$ cat config.mk
export PLATFORM = ihp-sg13g2
export DESIGN_NAME = axis_video_pattern_source
export DESIGN_NICKNAME = d
export VERILOG_FILES = /design/src/rtl/axis_video_pattern_source.sv
export SDC_FILE = /design/constraint.sdc
export NUM_CORES = 1
export LEC_CHECK = 0
export BUFFER_PORTS_ARGS = -buffer_cell sg13g2_buf_2
export CAP_MARGIN = 5
export CORE_MARGIN = 20
export CORE_UTILIZATION = 47
export DETAILED_ROUTE_END_ITERATION = 16
export PLACE_DENSITY_LB_ADDON = 0.12
export SLEW_MARGIN = 20
export SYNTH_ARGS = -nofsm -noshare
export SYNTH_HDL_FRONTEND = slang
export SYNTH_SLANG_ARGS = --single-unit
$ cat constraint.sdc
create_clock -name clk -period 1.9 [get_ports clk]
set_input_delay 0.095 -clock clk [delete_from_list [all_inputs] [get_ports clk]]
set_output_delay 0.095 -clock clk [all_outputs]
set_load 0.02 [all_outputs]
$ cat src/rtl/axis_video_pattern_source.sv
// AXI4-Stream test-frame generator: bars, checker, ramp, solid; no frame memory.
// Ports: clk, rst_n, enable, pattern_sel -> m_axis_{tdata,tvalid,tuser,tlast}, m_axis_tready in, frame_count, frame_done.
module axis_video_pattern_source #(
  parameter int H_ACTIVE       = 1280,
  parameter int V_ACTIVE       = 1024,
  parameter int COL_ADDR_WIDTH = 11,
  parameter int ROW_ADDR_WIDTH = 10,
  parameter int BAR_WIDTH      = 160,
  parameter int CHECK_SHIFT    = 5
) (
  input  logic        clk,
  input  logic        rst_n,
  input  logic        enable,
  input  logic [1:0]  pattern_sel,
  output logic [23:0] m_axis_tdata,
  output logic        m_axis_tvalid,
  input  logic        m_axis_tready,
  output logic        m_axis_tuser,
  output logic        m_axis_tlast,
  output logic [15:0] frame_count,
  output logic        frame_done
);

  localparam int CW  = COL_ADDR_WIDTH;
  localparam int RW  = ROW_ADDR_WIDTH;
  localparam int BPW = (BAR_WIDTH > 1) ? $clog2(BAR_WIDTH) : 1;

  localparam logic [0:0] S_IDLE   = 1'b0;
  localparam logic [0:0] S_STREAM = 1'b1;

  localparam logic [CW-1:0]  COL_LAST = CW'(H_ACTIVE - 1);
  localparam logic [RW-1:0]  ROW_LAST = RW'(V_ACTIVE - 1);
  localparam logic [BPW-1:0] BPX_LAST = BPW'(BAR_WIDTH - 1);

  logic [0:0]     state;
  logic [CW-1:0]  col, n_col;
  logic [RW-1:0]  row, n_row;
  logic [BPW-1:0] bpx, n_bpx;
  logic [2:0]     bidx, n_bidx;
  logic [1:0]     pat, n_pat;
  logic [15:0]    n_fc;
  logic [23:0]    n_pix;
  logic           n_user, n_last;
  logic           xfer, col_end, frame_end, adv;

  function automatic logic [23:0] bar_rgb(input logic [2:0] b);
    logic [23:0] v;
    case (b)
      3'd0:    v = 24'hFFFFFF;
      3'd1:    v = 24'hFFFF00;
      3'd2:    v = 24'h00FFFF;
      3'd3:    v = 24'h00FF00;
      3'd4:    v = 24'hFF00FF;
      3'd5:    v = 24'hFF0000;
      3'd6:    v = 24'h0000FF;
      default: v = 24'h000000;
    endcase
    return v;
  endfunction

  function automatic logic [23:0] pixel(
    input logic [CW-1:0] c,
    input logic [RW-1:0] r,
    input logic [2:0]    b,
    input logic [1:0]    p,
    input logic [7:0]    f
  );
    logic [23:0] v;
    logic        ck;
    logic [7:0]  rm;
    ck = |((c >> CHECK_SHIFT) & CW'(1))
       ^ |((r >> CHECK_SHIFT) & RW'(1));
    rm = 8'(c);
    unique case (p)
      2'd0:    v = bar_rgb(b);
      2'd1:    v = ck ? 24'hFFFFFF : 24'h000000;
      2'd2:    v = {rm, rm, rm};
      default: v = {f, 8'h00, ~f};
    endcase
    return v;
  endfunction

  assign xfer      = m_axis_tvalid & m_axis_tready;
  assign col_end   = (col == COL_LAST);
  assign frame_end = col_end & (row == ROW_LAST);

  // Coordinates of the pixel to present next. Leaving IDLE or crossing a
  // frame boundary restarts at (0,0) with a freshly latched pattern.
  always_comb begin
    n_col  = '0;
    n_row  = '0;
    n_bpx  = '0;
    n_bidx = '0;
    n_pat  = pattern_sel;
    n_fc   = frame_count;
    if (state == S_STREAM) begin
      if (frame_end) begin
        n_fc = frame_count + 16'd1;
      end else begin
        n_pat = pat;
        if (col_end) begin
          n_row = row + RW'(1);
        end else begin
          n_row = row;
          n_col = col + CW'(1);
          if (bpx == BPX_LAST) begin
            n_bidx = bidx + 3'd1;
          end else begin
            n_bpx  = bpx + BPW'(1);
            n_bidx = bidx;
          end
        end
      end
    end
  end

  assign n_pix  = pixel(n_col, n_row, n_bidx, n_pat, n_fc[7:0]);
  assign n_user = (n_col == '0) && (n_row == '0);
  assign n_last = (n_col == COL_LAST);

  assign adv = (state == S_IDLE) ? enable
             : (xfer & ~(frame_end & ~enable));

  always_ff @(posedge clk) begin
    if (!rst_n) begin
      state         <= S_IDLE;
      col           <= '0;
      row           <= '0;
      bpx           <= '0;
      bidx          <= '0;
      pat           <= '0;
      m_axis_tdata  <= '0;
      m_axis_tvalid <= 1'b0;
      m_axis_tuser  <= 1'b0;
      m_axis_tlast  <= 1'b0;
      frame_count   <= '0;
      frame_done    <= 1'b0;
    end else begin
      frame_done <= 1'b0;
      if (state == S_STREAM && xfer && frame_end) begin
        frame_count <= n_fc;
        frame_done  <= 1'b1;
      end
      if (adv) begin
        state         <= S_STREAM;
        col           <= n_col;
        row           <= n_row;
        bpx           <= n_bpx;
        bidx          <= n_bidx;
        pat           <= n_pat;
        m_axis_tdata  <= n_pix;
        m_axis_tuser  <= n_user;
        m_axis_tlast  <= n_last;
        m_axis_tvalid <= 1'b1;
      end else if (state == S_STREAM && xfer) begin
        state         <= S_IDLE;
        col           <= '0;
        row           <= '0;
        bpx           <= '0;
        bidx          <= '0;
        m_axis_tvalid <= 1'b0;
        m_axis_tuser  <= 1'b0;
        m_axis_tlast  <= 1'b0;
      end
    end
  end

endmodule

==> results.sh <==
export IMPL_status="finished, violations left"
export IMPL_violations="fanout limit"
export IMPL_ctsLongestPathBuffers=2
export IMPL_hold_slack_ps=80.1
export IMPL_ir_worst_vdd_mv=4.20
export IMPL_die_area_sq_um=31500
export IMPL_drv_fanout=1
export IMPL_pin_count=50
export IMPL_power_switching_uw=646
export IMPL_crit_chain="and4_2 > nand3_1 > or3_2 > a221oi_1 > buf_1 > nor2_1 > nor2_1 > a21oi_1"
export IMPL_cts_root_buf="buf_4"
export IMPL_drtIter0Drc=264
export IMPL_period_share_pct=96.7
export IMPL_nets=736
export IMPL_seq_power_share_pct=63.0
export IMPL_drc=0
export IMPL_ff2ff_path_depth=8
export IMPL_ys_seq_elements=78
export IMPL_path_class="reg -> reg"
export IMPL_num_vias=4469
export IMPL_period_needed_ps=1840
export IMPL_min_path_cells=4
export IMPL_cp_start_kind="register"
export IMPL_worstHoldEndpoint="state"
export IMPL_clk_latency_ps=340
export IMPL_clock_sinks=78
export IMPL_fin_worst_skew_ps=5.00
export IMPL_grt_pass1_wl_mm=28.0
export IMPL_start_util_pct=48.9
export IMPL_leakagePower_nw=534
export IMPL_diodes=0
export IMPL_critPathBufInv=1
export IMPL_regArea_sq_um=3820
export IMPL_fp_dieH_microns=178
export IMPL_place_gp_congestion=0.484
export IMPL_gr_total_overflow=0
export IMPL_tightest_slew_ps=349
export IMPL_p_comb_share_pct=7.7
export IMPL_yosys_warnings=1
export IMPL_netlist_instances=585
export IMPL_syn_cell_area_sq_um=8890
export IMPL_dp_hpwl_mm=13.9
export IMPL_viasPerCell=6.12
export IMPL_path_clk_slew_ps=30
export IMPL_crit_arrival_ps=2040
export IMPL_yosysUniqueCellTypes=36
export IMPL_pwr_density_cell_nw_per_um2=363
export IMPL_multiInputGateArea_sq_um=4280
export IMPL_layout_drive_gt1_share_pct=12.2
export IMPL_hp_class="in -> reg"
export IMPL_numCtsBuffers=17
export IMPL_drt_first_pass_iters=4
export IMPL_regToRegStartpoint="col[1]"
export IMPL_postRouteAntennaNets=0
export IMPL_p_sw_share_pct=17.6
export IMPL_metal4_length_microns=546
export IMPL_wl_mm=17.9
export IMPL_drv_cap=0
export IMPL_cp_top_family="simple AND/OR/NAND/NOR gates"
export IMPL_critical_path_max_fanout=8
export IMPL_track_usage_pct=7.74
export IMPL_setup_ws_ps=61.8
export IMPL_p_clk_share_pct=29.3
export IMPL_cpMostUsedCell="nor2_1"
export IMPL_r2r_setup_slack_ps=60
export IMPL_grt_max_degree=17
export IMPL_slowest_delay_ps=290
export IMPL_dr_wl_metal3_mm=7.86
export IMPL_grt_pass1_vias=4285
export IMPL_place_ws_ps=8.74
export IMPL_dieWidth_microns=178
export IMPL_slew_headroom_pct=86.1
export IMPL_r2r_end="m_axis_tdata[19]"
export IMPL_syn_area_per_cell_sq_um=15.2
export IMPL_hp_start="m_axis_tready"
export IMPL_num_rows=35
export IMPL_slowest_stage="or3_2"
export IMPL_worstPathRequired_ps=2110
export IMPL_wl_per_cell_microns=24.6
export IMPL_slew_viol_final=0
export IMPL_wl_metal2_mm=9.52
export IMPL_io_buffers=49
export IMPL_finalHoldViolCount=0
export IMPL_htreeDepth=4
export IMPL_p_total_mw=3.66
export IMPL_well_tap_count=0
export IMPL_cts_tree="done"
export IMPL_coreArea_sq_um=18200
export IMPL_setup_viol=0
export IMPL_p_int_mw=3.01
export IMPL_seq_area_frac_synth_pct=43.0
export IMPL_areaGrowthSynthToFinish_pct=13.5
export IMPL_clock_fmax_mhz=544
export IMPL_antenna_found_initial=0
export IMPL_fillers=1070
export IMPL_endpoint_kind="register"
[cell families (layout without fill, tap and decap cells)]
kind of cell | after synthesis | after routing | synth area share, %
AO/OA/AOI/OAI | 147 | 147 | 16.1
XOR/XNOR | 34 | 34 | 5.55
buffers and inverters | 76 | 144 | 8.94
flip-flops | 78 | 78 | 43.0
multiplexers | 2 | 2 | 0.408
other | 1 | 78 | 0.0817
AND/OR/NAND/NOR | 247 | 247 | 25.9
[through the flow]
stage | utilization (%) | TNS, ps | std cells | cell area (sq um)
after detailed placement | 52.7 | 0 | 703 | 9570
final | 55.5 | 0 | 730 | 10100
after global placement | 52.7 | 0 | 703 | 9570
after CTS | 55.4 | 0 | 728 | 10100
after global routing | 55.5 | -92.9 | 730 | 10100
after floorplan | - | 0 | 662 | 9450
[cells in the mapped netlist]
library cell | instances | area [sq um]
tiehi | 1 | 7.26
buf_1 | 32 | 232
nand2b_1 | 11 | 99.8
buf_4 | 8 | 116
buf_2 | 9 | 81.6
nand2_2 | 1 | 10.9
and3_1 | 7 | 88.9
nand3b_1 | 7 | 88.9
o21ai_1 | 61 | 553
nor3_1 | 16 | 145
inv_1 | 15 | 81.6
nor4_1 | 15 | 163
nor3_2 | 1 | 16.3
xor2_1 | 12 | 174
nor2_2 | 2 | 21.8
a21oi_1 | 56 | 508
or4_1 | 1 | 14.5
a22oi_1 | 11 | 119
buf_8 | 12 | 283
a21oi_2 | 4 | 58.1
dfrbpq_1 | 78 | 3820
nand2_1 | 31 | 225
nor2b_2 | 2 | 25.4
nor2b_1 | 9 | 81.6
and2_1 | 15 | 136
nand4_1 | 17 | 185
nor4_2 | 4 | 87.1
or3_1 | 1 | 12.7
and4_1 | 9 | 131
mux2_1 | 2 | 36.3
or2_1 | 1 | 9.07
a21o_1 | 12 | 152
nor2_1 | 67 | 486
xnor2_1 | 22 | 319
a221oi_1 | 3 | 43.5
nand3_1 | 30 | 272
[cell usage in the layout, fill, tap and decap left out, types with 7 or more instances in the layout]
master	instances
nor3_1	16
and2_1	15
nor4_1	15
nand4_1	17
buf_8	16
xor2_1	12
nand3_1	30
buf_2	53
nor2b_1	9
dfrbpq_1	78
a21oi_1	55
nand2_1	30
buf_1	52
xnor2_1	22
nand3b_1	7
a22oi_1	11
tiehi	78
o21ai_1	61
and3_1	7
a21o_1	12
nor2_1	67
inv_1	17
nand2b_1	11
and4_1	8
[power by group through the flow]
stage / sequential [mW] / combinational (mW) / clock [mW]
final: 2.30 / 0.282 / 1.07
after global routing: 2.30 / 0.312 / 1.17
after CTS: 2.30 / 0.281 / 1.10
after detailed placement: 2.33 / 0.272 / 0
after global placement: 2.33 / 0.270 / 0
after floorplan: 2.34 / 0.164 / 0
[per-layer routing]
layer / global-route usage [%] / vias up / share of wire, %
Metal4: 0.232 / 2 / 3.0
Metal2: 19.7 / 2046 / 53
Metal5: 0 / - / 0.067
Metal1: - / 2312 / -
Metal3: 12.0 / 109 / 44
[worst max path at each step]
stage / startpoint / end / slack [ps] / depth (start not counted)
after floorplan: col[3] / m_axis_tdata[6] / 320 / 13
after CTS: col[1] / m_axis_tdata[19] / 90 / 8
after detailed placement: row[1] / m_axis_tdata[19] / 9 / 9
after global placement: row[1] / m_axis_tdata[19] / 90 / 9
after global routing: col[1] / m_axis_tdata[4] / -30 / 8
final: col[1] / m_axis_tdata[19] / 60 / 8
[what timing repair did]
item	in CTS	in global routing
setup endpoints to repair	1	17
resized for setup	0	5
hold buffers	4	0
setup buffers	2	2
gates cloned	0	0
pin swaps	1	3
hold endpoints to repair	4	0
[sequential cells by signal, indices dropped and copies added, names as in the netlist]
| register | cells |
|---|---|
| frame_count | 16 |
| col | 11 |
| frame_done | 1 |
| m_axis_tlast | 1 |
| m_axis_tdata | 24 |
| bidx | 3 |
| pat | 2 |
| m_axis_tuser | 1 |
| bpx | 8 |
| row | 10 |
| state | 1 |
[worst min-delay path: stages]
cell	delay (ps)
buf_2	90
a21oi_1	70
o21ai_1	80
inv_1	30
[area by class of cell]
class                      count  share of cell area, %
timing repair buffer         110                   9.30
multi-input combinational    430                   42.4
clock buffer                  17                   3.88
sequential                    78                   37.9
inverter                      15                  0.809
tie                           78                   5.61
clock inverter                 2                  0.108
No activity file was read; power rests on OpenSTA's default activity.
